==> config.mk <==
export PLATFORM = ihp-sg13g2
export DESIGN_NAME = uart_host_ctrl
export DESIGN_NICKNAME = d
export VERILOG_FILES = /design/src/rtl/uart_host_pkg.sv /design/src/rtl/uart_rr_arb.sv /design/src/rtl/uart_host_ctrl.sv
export SDC_FILE = /design/constraint.sdc
export NUM_CORES = 1
export LEC_CHECK = 0
export BUFFER_PORTS_ARGS = -buffer_cell sg13g2_buf_4
export CAP_MARGIN = 10
export CORE_UTILIZATION = 48
export CTS_CLUSTER_DIAMETER = 200
export CTS_CLUSTER_SIZE = 6
export DETAILED_ROUTE_END_ITERATION = 12
export PLACE_DENSITY = 0.83
export SLEW_MARGIN = 20
export SYNTH_ARGS = -nofsm -noshare
export SYNTH_HDL_FRONTEND = slang
export SYNTH_HIERARCHICAL = 1
export SYNTH_SLANG_ARGS = --single-unit
==> constraint.sdc <==
create_clock -name CLK -period 1.1 [get_ports CLK]
set_input_delay 0.055 -clock CLK [delete_from_list [all_inputs] [get_ports CLK]]
set_output_delay 0.055 -clock CLK [all_outputs]
set_load 0.005 [all_outputs]
==> src/rtl/uart_host_pkg.sv <==
// ---------------------------------------------------------------------------
// uart_host_pkg
// Shared constants for the COREUART host sequencer (uart_host_ctrl) and its
// round-robin arbiter (uart_rr_arb).
//   - FSM state encoding: IDLE, WRITE, SETTLE, READ
//   - STROBE_OFF: inactive level of the active-low UART strobes
//   - rx_err bit indices: ERR_PAR (parity), ERR_FRM (framing)
// ---------------------------------------------------------------------------
package uart_host_pkg;

    typedef logic [1:0] state_t;

    localparam state_t ST_IDLE   = 2'd0;
    localparam state_t ST_WRITE  = 2'd1;
    localparam state_t ST_SETTLE = 2'd2;
    localparam state_t ST_READ   = 2'd3;

    localparam logic STROBE_OFF = 1'b1;

    localparam int ERR_PAR = 0;
    localparam int ERR_FRM = 1;

endpackage

==> src/rtl/uart_rr_arb.sv <==
// ---------------------------------------------------------------------------
// uart_rr_arb
// Round-robin grant over NUM_REQ requesters. The grant goes to the first
// requester at or after the pointer (wrapping). When 'advance' is high the
// pointer moves to grant+1 (mod NUM_REQ). With NUM_REQ=1 the pointer is
// always 0.
// Ports:
//   clk, rst_n  clock, asynchronous active-low reset
//   req         per-requester request bits
//   advance     the current grant is being taken this cycle
//   grant       one-hot grant (combinational)
//   any         at least one request present
// ---------------------------------------------------------------------------
module uart_rr_arb
    import uart_host_pkg::*;
#(
    parameter int NUM_REQ = 2
) (
    input  logic               clk,
    input  logic               rst_n,
    input  logic [NUM_REQ-1:0] req,
    input  logic               advance,
    output logic [NUM_REQ-1:0] grant,
    output logic               any
);

    localparam int PW = (NUM_REQ > 1) ? $clog2(NUM_REQ) : 1;

    logic [PW-1:0] ptr;
    logic [PW-1:0] gidx;
    logic [PW-1:0] ptr_nxt;
    logic          found;

    assign any = |req;

    // Scan offsets 0..NUM_REQ-1 from the pointer; first hit wins.
    always_comb begin
        int idx;
        idx   = 0;
        grant = '0;
        gidx  = '0;
        found = 1'b0;
        for (int k = 0; k < NUM_REQ; k++) begin
            idx = int'(ptr) + k;
            if (idx >= NUM_REQ) idx = idx - NUM_REQ;
            if (!found && req[idx]) begin
                found      = 1'b1;
                grant[idx] = 1'b1;
                gidx       = PW'(idx);
            end
        end
    end

    // Wraps to 0 after the last requester; for NUM_REQ=1 this is always 0.
    always_comb begin
        if (int'(gidx) == NUM_REQ - 1) ptr_nxt = '0;
        else                           ptr_nxt = gidx + 1'b1;
    end

    always_ff @(posedge clk or negedge rst_n) begin
        if (!rst_n)                ptr <= '0;
        else if (advance && found) ptr <= ptr_nxt;
    end

endmodule

==> src/rtl/uart_host_ctrl.sv <==
// ---------------------------------------------------------------------------
// uart_host_ctrl
// Single-master sequencer for the COREUART parallel interface. Shares the
// transmit path round-robin between NUM_REQ byte requesters and drains
// received bytes into a one-entry valid/ready buffer with error flags.
// Optional feature macro: UART_HOST_CTRL_TIMEOUT_EN (adds a 16-bit TX
// watchdog and the tx_timeout output).
// Ports:
//   CLK, RESET_N            clock, asynchronous active-low reset
//   req_valid/req_data      requester bytes (byte i at [8i+7:8i])
//   req_ready               one-hot accept pulse
//   rx_valid/rx_ready       received-byte buffer handshake
//   rx_data, rx_err         byte and {framing, parity} flags
//   ovf_sticky, ovf_clr     sticky UART overflow flag and its clear
//   uart_*                  COREUART strobes, data and status
//   tx_timeout              (macro only) watchdog pulse
// ---------------------------------------------------------------------------
module uart_host_ctrl
    import uart_host_pkg::*;
#(
    parameter int NUM_REQ      = 2,
    parameter int TXRDY_SETTLE = 3
) (
    input  logic                 CLK,
    input  logic                 RESET_N,
    input  logic [NUM_REQ-1:0]   req_valid,
    input  logic [8*NUM_REQ-1:0] req_data,
    output logic [NUM_REQ-1:0]   req_ready,
    output logic                 rx_valid,
    input  logic                 rx_ready,
    output logic [7:0]           rx_data,
    output logic [1:0]           rx_err,
    output logic                 ovf_sticky,
    input  logic                 ovf_clr,
    output logic                 uart_csn,
    output logic                 uart_wen,
    output logic                 uart_oen,
    output logic [7:0]           uart_data_in,
    input  logic [7:0]           uart_data_out,
    input  logic                 uart_txrdy,
    input  logic                 uart_rxrdy,
    input  logic                 uart_parity_err,
    input  logic                 uart_framing_err,
    input  logic                 uart_overflow
`ifdef UART_HOST_CTRL_TIMEOUT_EN
    ,
    output logic                 tx_timeout
`endif
);

    localparam int CW = (TXRDY_SETTLE > 1) ? $clog2(TXRDY_SETTLE) : 1;

    state_t               state;
    logic                 rd_hold;
    logic [CW-1:0]        settle_cnt;
    logic [NUM_REQ-1:0]   grant;
    logic                 any_req;
    logic                 rx_go;
    logic                 tx_go;
    logic [7:0]           sel_byte;

    // RX has priority; a read needs room in the buffer, which includes the
    // case where the consumer empties it this very cycle. rd_hold masks the
    // first IDLE cycle after a read so a lagging RXRDY is not read twice.
    assign rx_go = (state == ST_IDLE) && !rd_hold && uart_rxrdy &&
                   (!rx_valid || rx_ready);
    assign tx_go = (state == ST_IDLE) && !rx_go && uart_txrdy && any_req;

    uart_rr_arb #(.NUM_REQ(NUM_REQ)) u_arb (
        .clk     (CLK),
        .rst_n   (RESET_N),
        .req     (req_valid),
        .advance (tx_go),
        .grant   (grant),
        .any     (any_req)
    );

    always_comb begin
        sel_byte = '0;
        for (int i = 0; i < NUM_REQ; i++)
            if (grant[i]) sel_byte = req_data[8*i +: 8];
    end

    // Sequencer. Strobes default to inactive every cycle, so each strobe
    // is exactly one cycle wide and WRITE/READ can never overlap.
    always_ff @(posedge CLK or negedge RESET_N) begin
        if (!RESET_N) begin
            state        <= ST_IDLE;
            rd_hold      <= 1'b0;
            settle_cnt   <= '0;
            req_ready    <= '0;
            uart_csn     <= STROBE_OFF;
            uart_wen     <= STROBE_OFF;
            uart_oen     <= STROBE_OFF;
            uart_data_in <= '0;
        end else begin
            req_ready <= '0;
            uart_csn  <= STROBE_OFF;
            uart_wen  <= STROBE_OFF;
            uart_oen  <= STROBE_OFF;
            case (state)
                ST_IDLE: begin
                    rd_hold <= 1'b0;
                    if (rx_go) begin
                        state    <= ST_READ;
                        uart_csn <= ~STROBE_OFF;
                        uart_oen <= ~STROBE_OFF;
                    end else if (tx_go) begin
                        state        <= ST_WRITE;
                        req_ready    <= grant;
                        uart_data_in <= sel_byte;
                    end
                end
                // Accept pulse is visible now; launch the write strobe.
                ST_WRITE: begin
                    uart_csn   <= ~STROBE_OFF;
                    uart_wen   <= ~STROBE_OFF;
                    settle_cnt <= CW'(TXRDY_SETTLE - 1);
                    state      <= ST_SETTLE;
                end
                // TXRDY lags the write; ignore it for TXRDY_SETTLE cycles.
                ST_SETTLE: begin
                    if (settle_cnt == '0) state <= ST_IDLE;
                    else                  settle_cnt <= settle_cnt - 1'b1;
                end
                ST_READ: begin
                    rd_hold <= 1'b1;
                    state   <= ST_IDLE;
                end
                default: state <= ST_IDLE;
            endcase
        end
    end

    // Capture happens while OEN is low; capture beats a same-cycle pop.
    always_ff @(posedge CLK or negedge RESET_N) begin
        if (!RESET_N) begin
            rx_valid <= 1'b0;
            rx_data  <= '0;
            rx_err   <= '0;
        end else if (state == ST_READ) begin
            rx_valid        <= 1'b1;
            rx_data         <= uart_data_out;
            rx_err[ERR_FRM] <= uart_framing_err;
            rx_err[ERR_PAR] <= uart_parity_err;
        end else if (rx_valid && rx_ready) begin
            rx_valid <= 1'b0;
        end
    end

    // Set beats clear so an overflow coinciding with the clear is kept.
    always_ff @(posedge CLK or negedge RESET_N) begin
        if (!RESET_N)           ovf_sticky <= 1'b0;
        else if (uart_overflow) ovf_sticky <= 1'b1;
        else if (ovf_clr)       ovf_sticky <= 1'b0;
    end

`ifdef UART_HOST_CTRL_TIMEOUT_EN
    logic [15:0] wd_cnt;

    // Counts IDLE cycles spent starved of TXRDY while someone is waiting.
    always_ff @(posedge CLK or negedge RESET_N) begin
        if (!RESET_N) begin
            wd_cnt     <= '0;
            tx_timeout <= 1'b0;
        end else begin
            tx_timeout <= 1'b0;
            if (tx_go) begin
                wd_cnt <= '0;
            end else if (state == ST_IDLE && any_req && !uart_txrdy) begin
                if (wd_cnt == 16'hFFFF) begin
                    tx_timeout <= 1'b1;
                    wd_cnt     <= '0;
                end else begin
                    wd_cnt <= wd_cnt + 1'b1;
                end
            end
        end
    end
`endif

endmodule
== Yosys cells after proc, flatten, opt, wreduce, memory -nomap -nowiden ==
Index checks and enable logic that the tools add are counted.
Widths: inputs -> output; s select.

* Bits of input ports: 35
* Register bits after elaboration: 31
* Output and inout port bits: 25
* Logic and storage cells: 97

* Mux-type cells: 39
* Bitwise gates (word level): 2
* Order comparisons: 6
* Eq/ne operators: 6
* Reduce and logical (&&, ||, !) cells: 26
* $add $sub $neg: 5

{| class="wikitable"
|+ Operator list
! kind !! count
|-
| $ge 32x1->1 const B || 2
|-
| $lt 32x3->1 const B || 2
|-
| $mux 32 || 2
|-
| $ge 32x3->1 const B || 1
|-
| $sub 32x3->32 const B || 1
|-
| $mux 1 || 20
|-
| $mux 2 || 9
|-
| $mux 8 || 2
|-
| $logic_and 1x1->1 || 11
|-
| $pmux 2 s4 || 1
|-
| $reduce_bool 2->1 || 4
|-
| $eq 2x2->1 const B || 2
|-
| $logic_not 1->1 || 4
|-
| $logic_not 2->1 || 2
|-
| $ne 2x2->1 const B || 2
|-
| $pmux 1 s2 || 2
|-
| $pmux 2 s2 || 1
|-
| $reduce_and 2->1 || 2
|-
| $ne 3x2->1 const B || 1
|-
| $reduce_and 3->1 || 1
|-
| $sub 1x2->3 const B || 1
|-
| $add 1x1->2 const B || 1
|-
| $demux 1 s1 || 2
|-
| $eq 2x1->1 const B || 1
|-
| 7 further kinds || 7
|}

== Longest topological paths before layout ==
Gate-level depths: netlist (run 1).

* Depth in word-level cells: 12
* Gate-level depth with buffers: 7
* Depth with buffers taken out: 6

== Hierarchy ==
Netlist (run 1), hierarchy kept.

{| class="wikitable"
|+ Modules (own cells, without submodules)
! module !! instances !! cells an instance !! area an instance (um2)
|-
| uart_host_ctrl || 1 || 110 || 2338.6
|-
| uart_rr_arb || 1 || 9 || 117.9
|}

== Worst setup path before layout (run 1) ==
No wires, ideal clock.

* Path kind: reg-to-reg
* From: reg state[0]
* To: reg uart_data_in[0]
* Path slack: 0.202 ns
* Arrival: 0.776 ns
* Period minus slack after synthesis: 0.898 ns
* Cell stages (with the launch flop): 7
* Buffers on the path: 2
* Data required time: 0.978 ns
* Path through: dfrbpq_1 buf_8 or2_1 nor2_2 and2_2 buf_8 mux2_1

* Longest elaborated chain between the ends: 9
* Elaborated cells on any way between the ends: 10
* Those cells by class: bitwise: 1; reduce/logical: 9

{| class="wikitable"
|+ RTL lines
! element !! line !! RTL
|-
| from (decl) || uart_host_ctrl.sv:53 || <nowiki>state_t state;</nowiki>
|-
| from (signal assigned) || uart_host_ctrl.sv:88 || <nowiki>state <= ST_IDLE;</nowiki>
|-
| from (signal assigned) || uart_host_ctrl.sv:105 || <nowiki>state <= ST_READ;</nowiki>
|-
| from (signal assigned) || uart_host_ctrl.sv:109 || <nowiki>state <= ST_WRITE;</nowiki>
|-
| $logic_not 2->1 * || uart_host_ctrl.sv:65, uart_host_ctrl.sv:67 ||
|-
| $logic_and 1x1->1 (3 in a row) || uart_host_ctrl.sv:65 || <nowiki>assign rx_go = (state == ST_IDLE) && !rd_hold && uart_rxrdy &&</nowiki>
|-
| $logic_not 1->1 || uart_host_ctrl.sv:67 || <nowiki>assign tx_go = (state == ST_IDLE) && !rx_go && uart_txrdy && any_req;</nowiki>
|-
| $logic_and 1x1->1 * (3 in a row) || uart_host_ctrl.sv:67 ||
|-
| named net tx_go || uart_host_ctrl.sv:59 || <nowiki>logic tx_go;</nowiki>
|-
| $reduce_and 3->1 (no source line) * || - ||
|-
| to (signal assigned) || uart_host_ctrl.sv:111 || <nowiki>uart_data_in <= sel_byte;</nowiki>
|-
| to (decl) || uart_host_ctrl.sv:38 || <nowiki>output logic [7:0] uart_data_in,</nowiki>
|}

Mark *: on every way through the listed nets, which the timed path passes. The rest lies on a longest branch.
A chain may end at the register's enable or synchronous reset.

== Final worst setup path (run 1) ==
* From: reg u_arb.ptr
* To: reg uart_data_in[2]

* Elaborated cells on any way between the ends: 31
* Those cells by class: add/sub: 3; order compare: 6; mux: 17; bitwise: 1; reduce/logical: 4

{| class="wikitable"
|+ RTL lines
! element !! line !! RTL
|-
| from (decl) || uart_rr_arb.sv:29 || <nowiki>logic [PW-1:0] ptr;</nowiki>
|-
| from (signal assigned) || uart_rr_arb.sv:62 || <nowiki>else if (advance && found) ptr <= ptr_nxt;</nowiki>
|-
| $add 1x1->2 (tied with other cells) || uart_rr_arb.sv:44 || <nowiki>idx = int'(ptr) + k;</nowiki>
|-
| $sub 32x3->32 (tied with other cells) || uart_rr_arb.sv:45 || <nowiki>if (idx >= NUM_REQ) idx = idx - NUM_REQ;</nowiki>
|-
| $mux 32 (tied with other cells) || uart_rr_arb.sv:45 ||
|-
| $ge 32x1->1 (not written as such) (tied with other cells) || uart_rr_arb.sv:48 || <nowiki>grant[idx] = 1'b1;</nowiki>
|-
| $logic_and 1x1->1 (not written as such) (tied with other cells) || uart_rr_arb.sv:48 ||
|-
| $mux 1 (not written as such) (tied with other cells) || uart_rr_arb.sv:48 ||
|-
| $demux 1 s1 (tied with other cells) || uart_rr_arb.sv:48 ||
|-
| $or 2x2->2 (no source line) / $logic_and 1x1->1 (equally long branches) || - ||
|-
| $mux 2 * || uart_rr_arb.sv:46 || <nowiki>if (!found && req[idx]) begin</nowiki>
|-
| named net grant[1] || uart_host_ctrl.sv:56 || <nowiki>logic [NUM_REQ-1:0] grant;</nowiki>
|-
| $mux 8 * || uart_host_ctrl.sv:81 || <nowiki>if (grant[i]) sel_byte = req_data[8*i +: 8];</nowiki>
|}

Mark *: on every way through the listed nets, which the timed path passes. The rest lies on a longest branch. The select of a mux whose other input is x is not followed.

==> results of run 1 <==
metal layers:
metal,vias to the layer above,global-route usage (%)
Metal1,580,-
Metal4,0,0
Metal3,10,11.4
Metal5,-,0
Metal2,474,15.3
stage by stage:
step	hold WS, ps	cell area (sq um)	util, %
2_1_floorplan	152	2460	-
3_3_place_gp	217	3350	69.4
3_5_place_dp	225	3350	69.4
4_1_cts	3.63	3490	72.2
5_1_grt	20.9	3510	72.6
6_report	35.7	3510	72.6
layout make-up:
| type | count | area [sq um] | area share, % |
|---|---|---|---|
| inverters | 9 | 49.0 | 1.40 |
| clock buffers | 9 | 131 | 3.72 |
| flip-flops and latches | 31 | 1520 | 43.3 |
| clock inverters | 1 | 5.44 | 0.155 |
| repair buffers | 75 | 985 | 28.1 |
| multi-input cells | 74 | 818 | 23.3 |
state kept, by name (all words and copies together) (netlist names):
| signal | flops |
|---|---|
| ovf_sticky | 1 |
| rx_data | 8 |
| settle_cnt | 2 |
| req_ready | 2 |
| rx_err | 2 |
| uart_wen | 1 |
| uart_data_in | 8 |
| rd_hold | 1 |
| state | 2 |
| uart_oen | 1 |
| u_arb/ptr | 1 |
| uart_csn | 1 |
| rx_valid | 1 |
Yosys cell counts:
| cell | number |
|---|---|
| a21oi_1 | 6 |
| nor2b_1 | 7 |
| buf_8 | 2 |
| nand2_1 | 13 |
| a21o_1 | 1 |
| mux2_2 | 1 |
| mux2_1 | 17 |
| or2_1 | 2 |
| nand3b_1 | 1 |
| and2_1 | 3 |
| nor2_1 | 6 |
| inv_1 | 9 |
| and2_2 | 1 |
| buf_1 | 2 |
| buf_2 | 1 |
| nand3_1 | 2 |
| dfrbpq_1 | 31 |
| o21ai_1 | 8 |
| nor2_2 | 1 |
| a22oi_1 | 3 |
| nand2b_1 | 2 |
worst min path at each step:
stage / cells past startpoint / endpoint
floorplan: 0 / ovf_sticky$_DFFE_PN0P_
global placement: 2 / ovf_sticky$_DFFE_PN0P_
detailed placement: 2 / ovf_sticky$_DFFE_PN0P_
CTS: 2 / ovf_sticky$_DFFE_PN0P_
global route: 2 / rx_data[3]$_DFFE_PN0P_
finish: 1 / uart_data_in[4]$_DFFE_PN0P_
power breakdown:
part | switching (mW) | internal (mW)
Combinational | 0.446 | 0.772
Sequential | 0.157 | 2.18
Clock | 0.247 | 0.301
what timing repair did:
| item | CTS | global route |
|---|---|---|
| hold buffers | 0 | 1 |
| setup endpoints to repair | 0 | 8 |
| resized for setup | 0 | 1 |
| endpoints found under the hold margin | 0 | 1 |
cell families (layout without fill, tap and decap cells):
kind of cell | after synthesis | after routing | share of synthesized area, %
flip-flops | 31 | 31 | 61.8
multiplexers | 18 | 18 | 13.4
AO/OA/AOI/OAI | 18 | 18 | 7.01
AND/OR/NAND/NOR | 38 | 38 | 12.9
buffers and inverters | 14 | 94 | 4.87
==> impl_metrics.env, run 1 <==
export IMPL_clk_latency_ps=210
export IMPL_dp_hpwl_mm=4.15
export IMPL_syn_nets=154
export IMPL_num_fill_cells=215
export IMPL_yosys_cell_types_count=21
export IMPL_root_buffer="buf_4"
export IMPL_mostFrequentLayoutCell="buf_4"
export IMPL_relSlewSlack_pct=91.2
export IMPL_r2r_end="uart_data_in[2]$_DFFE_PN0P_"
export IMPL_pre_cts_ws_ps=65.6
export IMPL_dr_max_layer_used="Metal4"
export IMPL_layout_drive_gt1_share_pct=36.7
export IMPL_status="complete, no violations"
export IMPL_path_max_fanout=8
export IMPL_final_cell_mix="buf_4 (68), dfrbpq_1 (31), mux2_1 (17)"
export IMPL_placedCellCount=188
export IMPL_yosysTopAreaCell="dfrbpq_1"
export IMPL_fin_cells=199
export IMPL_core_area_sq_mm=0.00483
export IMPL_p_leak_nw=113
export IMPL_maxCapViolCount=0
export IMPL_syn_area_sq_mm=0.00246
export IMPL_drv_fanout=0
export IMPL_powerDensity_mw_per_mm2=1170
export IMPL_drtPass1Iterations=4
export IMPL_worst_r2r_path_depth=6
export IMPL_arrival_ps=1080
export IMPL_post_route_period_util_pct=89.5
export IMPL_startpoint="u_arb/ptr$_DFFE_PN0P_"
export IMPL_synth_avg_cell_area_sq_um=20.6
export IMPL_wirelength_mm=5.05
export IMPL_ioPinCount=60
export IMPL_grt_pass1_wl_mm=7.73
export IMPL_ys_seq_area_share_pct=61.8
export IMPL_fin_ws_ps=115
export IMPL_cp_top_family="simple AND/OR/NAND/NOR gates"
export IMPL_max_stage_delay_ps=210
export IMPL_vias=1064
export IMPL_portBuffers=59
export IMPL_nets=235
export IMPL_tns_ps=0
export IMPL_timing_fmax_mhz=1020
export IMPL_crit_end="uart_data_in[2]$_DFFE_PN0P_"
export IMPL_htree_levels=3
export IMPL_cp_num_cells=6
export IMPL_end_kind="register"
export IMPL_skew_ps=2.56
export IMPL_crit_buf_inv=1
export IMPL_start_util_pct=50.8
export IMPL_rsz0062_at_grt="no"
export IMPL_worstPathRequired_ps=1200
export IMPL_rows=18
export IMPL_min_period_ps=985
export IMPL_wl_metal2_mm=2.52
export IMPL_cpMaxStageDelayCell="dfrbpq_1"
export IMPL_syn_instance_count=119
export IMPL_grt_overflow=0
export IMPL_tap_cells=0
export IMPL_drt_iter0_markers=55
export IMPL_wl_per_cell_microns=25.4
export IMPL_drtAntennaViolNets=0
export IMPL_postCtsSetupRepairBufs=0
export IMPL_clk_pin_slew_ps=40
export IMPL_vdd_ir_drop_max_mv=8.10
export IMPL_r2r_start="u_arb/ptr$_DFFE_PN0P_"
export IMPL_cts_tree="done"
export IMPL_slew_viol_final=0
export IMPL_cts_buffer_depth=2
export IMPL_grt_util_all_layers_pct=6.57
export IMPL_hp_class="input port to async pin"
export IMPL_drc=0
export IMPL_grt_pass1_vias=1172
export IMPL_synth_top_area_share_pct=61.8
export IMPL_insertedDiodeCount=0
export IMPL_synthToLayoutAreaGrowth_pct=42.8
export IMPL_power_total_mw=4.10
export IMPL_die_width_microns=107
export IMPL_path_cells="nand2b_1, and2_1, buf_1, nand2_1, o21ai_1, mux2_1"
export IMPL_metal3WireLength_mm=2.51
export IMPL_grt_start_max_net_pins=9
export IMPL_finalSetupViolCount=0
export IMPL_antenna_found_initial=0
export IMPL_synth_seq_cells=31
export IMPL_path_class="register to register"
export IMPL_synth_area_leaders="dfrbpq_1 (62%), mux2_1 (13%), nand2_1 (3.8%)"
export IMPL_worst_setup_path_start_kind="register"
export IMPL_via_per_inst=5.35
export IMPL_yosys_warnings=4
export IMPL_cts_sinks=31
export IMPL_cts_made_buffers=9
export IMPL_tightest_slew_ps=222
export IMPL_die_area_sq_mm=0.0114
export IMPL_gp_congestion=0.601
export IMPL_reg2reg_slack_ps=120
export IMPL_wl_metal4_microns=24
export IMPL_hold_viol=0
export IMPL_die_h_microns=107
Note: power is estimated with default switching activity, not from simulation.
==> run 2: changes to the inputs <==
- RECOVER_POWER: unset -> 50
==> run 2 against run 1 <==
Effect of this change:
- die area unchanged
- global-route usage unchanged
- cell area fell by 0.21%
- clock-buffer cell count did not move
- sequential share of layout area grew 0.090 points
- routed wire length barely moved
- sequential power about the same
- utilization down 0.15 points
- register-to-register slack is essentially flat
- maximum frequency grew 0.13%
- worst setup slack improved by 1.2 ps
- largest cell class unchanged
==> impl_metrics.env, run 2 (synthesis results as in run 1) <==
export IMPL_fin_ws_ps=116
export IMPL_vdd_ir_drop_max_mv=7.41
export IMPL_die_h_microns=107
export IMPL_min_period_ps=984
export IMPL_drtAntennaViolNets=0
export IMPL_metal3WireLength_mm=2.52
export IMPL_seq_area_sq_mm=0.00152
export IMPL_worstPathRequired_ps=1180
export IMPL_clk_pin_slew_ps=40
export IMPL_drt_iter0_markers=67
export IMPL_grt_util_all_layers_pct=6.57
export IMPL_antenna_found_initial=0
export IMPL_end_kind="register"
export IMPL_postCtsSetupRepairBufs=0
export IMPL_ioPinCount=60
export IMPL_core_area_sq_mm=0.00483
export IMPL_slew_viol_final=0
export IMPL_tightest_slew_ps=222
export IMPL_maxCapViolCount=0
export IMPL_root_buffer="buf_4"
export IMPL_hp_class="input port to register"
export IMPL_path_cells="buf_1, buf_1, nor2b_1, a21oi_1, o21ai_1"
export IMPL_top_regs="rx_data (8), uart_data_in (8)"
export IMPL_cts_sinks=31
export IMPL_worst_setup_path_start_kind="register"
export IMPL_mostFrequentLayoutCell="buf_4"
export IMPL_start_util_pct=50.8
export IMPL_finalSetupViolCount=0
export IMPL_cts_buffer_depth=2
export IMPL_grt_pass1_wl_mm=7.73
export IMPL_hold_viol=0
export IMPL_skew_ps=2.63
export IMPL_die_width_microns=107
export IMPL_cp_top_family="buffers and inverters"
export IMPL_relSlewSlack_pct=91.2
export IMPL_crit_buf_inv=2
export IMPL_multi_input_area_sq_um=818
export IMPL_synthToLayoutAreaGrowth_pct=42.5
export IMPL_insertedDiodeCount=0
export IMPL_grt_overflow=0
export IMPL_drtPass1Iterations=4
export IMPL_portBuffers=59
export IMPL_num_fill_cells=216
export IMPL_wl_metal4_microns=35
export IMPL_wl_per_cell_microns=25.4
export IMPL_cts_tree="done"
export IMPL_drv_fanout=0
export IMPL_htree_levels=3
export IMPL_clk_latency_ps=210
export IMPL_gp_congestion=0.601
export IMPL_rows=18
export IMPL_layout_drive_gt1_share_pct=30.2
export IMPL_cts_made_buffers=9
export IMPL_grt_start_max_net_pins=9
export IMPL_post_route_period_util_pct=89.4
export IMPL_max_stage_delay_ps=180
export IMPL_nets=235
export IMPL_tap_cells=0
export IMPL_tns_ps=0
export IMPL_status="complete, no violations"
export IMPL_powerDensity_mw_per_mm2=1160
export IMPL_dp_hpwl_mm=4.15
export IMPL_drc=0
export IMPL_arrival_ps=1060
export IMPL_timing_fmax_mhz=1020
export IMPL_vias=1081
export IMPL_wirelength_mm=5.05
export IMPL_cpMaxStageDelayCell="dfrbpq_1"
export IMPL_final_cell_mix="buf_4 (55), dfrbpq_1 (31), mux2_1 (17)"
export IMPL_power_total_mw=4.06
export IMPL_p_leak_nw=111
export IMPL_rsz0062_at_grt="no"
export IMPL_path_max_fanout=6
export IMPL_path_class="register to register"
export IMPL_wl_metal2_mm=2.50
export IMPL_via_per_inst=5.43
export IMPL_pre_cts_ws_ps=65.6
export IMPL_die_area_sq_mm=0.0114
export IMPL_cpMostUsedCell="buf_1"
export IMPL_grt_pass1_vias=1172
## run 2: cell count changes in the layout (fill, tap and decap cells not counted)
cell	delta
buf_1	+1
buf_4	-13
dlygate4sd2_1	+12
## run 2: metrics by stage
step / cells / cell area [sq um] / util, % / hold slack (ps)
2_1_floorplan: 119 / 2460 / - / 152
3_3_place_gp: 188 / 3350 / 69.4 / 217
3_5_place_dp: 188 / 3350 / 69.4 / 225
4_1_cts: 198 / 3490 / 72.2 / 3.63
5_1_grt: 199 / 3500 / 72.4 / 20.9
6_report: 199 / 3500 / 72.4 / 37.5
## run 2: power breakdown
| group | internal [mW] | total (mW) | switching, mW |
|---|---|---|---|
| Combinational | 0.744 | 1.19 | 0.448 |
| Clock | 0.301 | 0.547 | 0.246 |
| Sequential | 2.18 | 2.32 | 0.144 |
| Total | 3.22 | 4.06 | 0.838 |
## run 2: layer usage
layer | track usage [%] | part of all wire [%] | vias up
Metal3 | 11.4 | 50 | 13
Metal1 | - | - | 580
Metal4 | 0 | 0.69 | 0
Metal2 | 15.3 | 49 | 488
Metal5 | 0 | 0 | -
## run 2: final timing paths
path | end | depth (start not counted) | startpoint | slack [ps]
max | settle_cnt[0]$_DFFE_PN0P_ | 5 | state[1]$_DFFE_PN0P_ | 120
min | rx_data[3]$_DFFE_PN0P_ | 2 | uart_data_out[3] | 40
max reg2reg | settle_cnt[0]$_DFFE_PN0P_ | 5 | state[1]$_DFFE_PN0P_ | 120
min reg2reg | rx_data[5]$_DFFE_PN0P_ | 1 | rx_data[5]$_DFFE_PN0P_ | 310
max in group asynchronous | rx_data[5]$_DFFE_PN0P_ | 2 | RESET_N | 670
min in group asynchronous | uart_data_in[4]$_DFFE_PN0P_ | 1 | RESET_N | 140
## run 2: final cells by class
type / count / area share [%]
clock buffer: 9 / 3.73
clock inverter: 1 / 0.156
inverter: 9 / 1.40
multi-input combinational: 74 / 23.4
sequential: 31 / 43.4
timing repair buffer: 75 / 27.9
## run 2: repair_timing
action	CTS	global route
hold endpoints to repair	0	1
resized for setup	0	1
hold buffers	0	1
endpoints found under the setup margin	0	8
==> run 3: changes to the inputs <==
- HOLD_SLACK_MARGIN: unset -> 0.12
==> run 3 against run 2 <==
Effect of this change:
- worst setup slack worse by 40 ps
- cell count up 10%
- via count up 6.7%
- sequential share of layout area down 3.9 points
- power up 0.31%
- hold slack better by 81 ps
- clock skew about the same
- cell area up 9.7%
- largest power group unchanged
==> impl_metrics.env, run 3 (synthesis results as in run 1) <==
export IMPL_min_period_ps=1020
export IMPL_worst_setup_path_start_kind="input port"
export IMPL_mostFrequentLayoutCell="buf_4"
export IMPL_tap_cells=0
export IMPL_synthToLayoutAreaGrowth_pct=56.4
export IMPL_drt_iter0_markers=46
export IMPL_nets=255
export IMPL_layout_drive_gt1_share_pct=21.5
export IMPL_path_max_fanout=8
export IMPL_start_util_pct=50.8
export IMPL_p_seq_share_pct=56.6
export IMPL_final_cell_mix="buf_4 (42), dfrbpq_1 (31), dlygate4sd2_1 (25)"
export IMPL_hold_viol=0
export IMPL_skew_ps=2.53
export IMPL_via_per_inst=5.26
export IMPL_status="complete, no violations"
export IMPL_final_area_sq_mm=0.00384
export IMPL_rows=18
export IMPL_arrival_ps=1120
export IMPL_grt_pass1_wl_mm=8.47
export IMPL_wl_metal2_mm=2.75
export IMPL_clk_pin_slew_ps=40
export IMPL_powerDensity_mw_per_mm2=1060
export IMPL_top_regs="rx_data (8), uart_data_in (8)"
export IMPL_die_area_sq_mm=0.0114
export IMPL_cts_sinks=31
export IMPL_grt_start_max_net_pins=9
export IMPL_p_clk_share_pct=13.5
export IMPL_path_cells="dlygate4sd3_1, buf_4, or2_1, nand2_1, nor2_2, and2_2, buf_8, buf_1, and2_1"
export IMPL_grt_pass1_vias=1250
export IMPL_slew_viol_final=0
export IMPL_tightest_slew_ps=223
export IMPL_die_width_microns=107
export IMPL_drtAntennaViolNets=0
export IMPL_p_leak_nw=98.1
export IMPL_gp_congestion=0.601
export IMPL_grt_util_all_layers_pct=7.17
export IMPL_tns_ps=0
export IMPL_wirelength_mm=5.42
export IMPL_internal_power_mw=3.24
export IMPL_vias=1153
export IMPL_vdd_ir_drop_max_mv=8.20
export IMPL_timing_fmax_mhz=977
export IMPL_core_area_sq_mm=0.00483
export IMPL_clk_latency_ps=210
export IMPL_root_buffer="buf_4"
export IMPL_relSlewSlack_pct=91.1
export IMPL_end_kind="register"
export IMPL_max_stage_delay_ps=350
export IMPL_reg2reg_slack_ps=110
export IMPL_insertedDiodeCount=0
export IMPL_metal3WireLength_mm=2.57
export IMPL_worstPathRequired_ps=1190
export IMPL_rsz0062_at_grt="no"
export IMPL_cpMaxStageDelayCell="dlygate4sd3_1"
export IMPL_drtPass1Iterations=4
export IMPL_finalSetupViolCount=0
export IMPL_antenna_found_initial=0
export IMPL_post_route_period_util_pct=93.0
export IMPL_grt_overflow=0
export IMPL_path_class="input port to register"
export IMPL_dpl_cell_area_sq_mm=0.00335
export IMPL_drc=0
export IMPL_cts_tree="done"
export IMPL_comb_power_share_pct=29.9
export IMPL_hp_class="input port to register"
export IMPL_maxCapViolCount=0
export IMPL_portBuffers=59
export IMPL_cts_buffer_depth=2
export IMPL_drv_fanout=0
export IMPL_wl_per_cell_microns=24.7
export IMPL_p_sw_mw=0.835
export IMPL_cts_made_buffers=9
export IMPL_swShare_pct=20.5
export IMPL_die_h_microns=107
export IMPL_ioPinCount=60
export IMPL_dp_hpwl_mm=4.15
export IMPL_wl_metal4_microns=106
export IMPL_htree_levels=3
run 3: cell count changes in the layout (fill, tap and decap cells not counted):
cell,before,now
buf_4,55,42
buf_8,0,1
dlygate4sd2_1,12,25
dlygate4sd3_1,1,21
buf_2,2,1
run 3: through the flow:
stage	utilization, %	power (mW)	instances	setup WS [ps]	hold WS [ps]
after global routing	79.5	4.27	219	19.4	121
after floorplan	-	2.92	119	202	152
after CTS	79.3	4.18	219	14.1	120
after detailed placement	69.4	3.57	188	65.6	225
final	79.5	4.07	219	76.7	118
after global placement	69.4	3.52	188	121	217
run 3: final cells by class:
| cell class | count | area (sq um) |
|---|---|---|
| inverter | 9 | 49.0 |
| multi-input combinational | 74 | 818 |
| clock buffer | 9 | 131 |
| sequential | 31 | 1520 |
| timing repair buffer | 95 | 1320 |
| fill | 182 | 992 |
| clock inverter | 1 | 5.44 |
run 3: power groups by stage:
stage / clock network (mW) / logic [mW] / registers [mW]
finish: 0.549 / 1.22 / 2.30
global route: 0.596 / 1.33 / 2.34
CTS: 0.556 / 1.28 / 2.34
detailed placement: 0 / 1.22 / 2.35
global placement: 0 / 1.18 / 2.34
floorplan: 0 / 0.602 / 2.32
run 3: critical path: cells and delay by family:
| kind | cells | cell delay, ps |
|---|---|---|
| buffers and inverters | 4 | 620 |
| and+or+nand+nor | 5 | 440 |
run 3: path summary, 6_finish.rpt:
| check | startpoint | end | cells after the start |
|---|---|---|---|
| max | req_valid[0] | req_ready[1]$_DFF_PN0_ | 9 |
| min reg2reg | rx_data[6]$_DFFE_PN0P_ | rx_data[6]$_DFFE_PN0P_ | 1 |
| max reg2reg | u_arb/ptr$_DFFE_PN0P_ | uart_data_in[2]$_DFFE_PN0P_ | 6 |
| min | uart_rxrdy | uart_oen$_DFF_PN1_ | 4 |
| min in group asynchronous | RESET_N | uart_data_in[4]$_DFFE_PN0P_ | 2 |
| max in group asynchronous | RESET_N | rx_err[1]$_DFFE_PN0P_ | 3 |
run 3: repair_timing:
action	4_1_cts	5_1_grt
gates resized for setup	0	3
endpoints found under the hold margin	20	0
setup buffers	0	0
hold buffers	21	0
setup endpoints to repair	0	17
run 3: routing by layer:
layer,share of wire (%),GRT usage (%),up-vias
Metal3,47,11.8,25
Metal1,-,-,620
Metal4,2.0,0,0
Metal5,0,0,-
Metal2,51,17.5,508
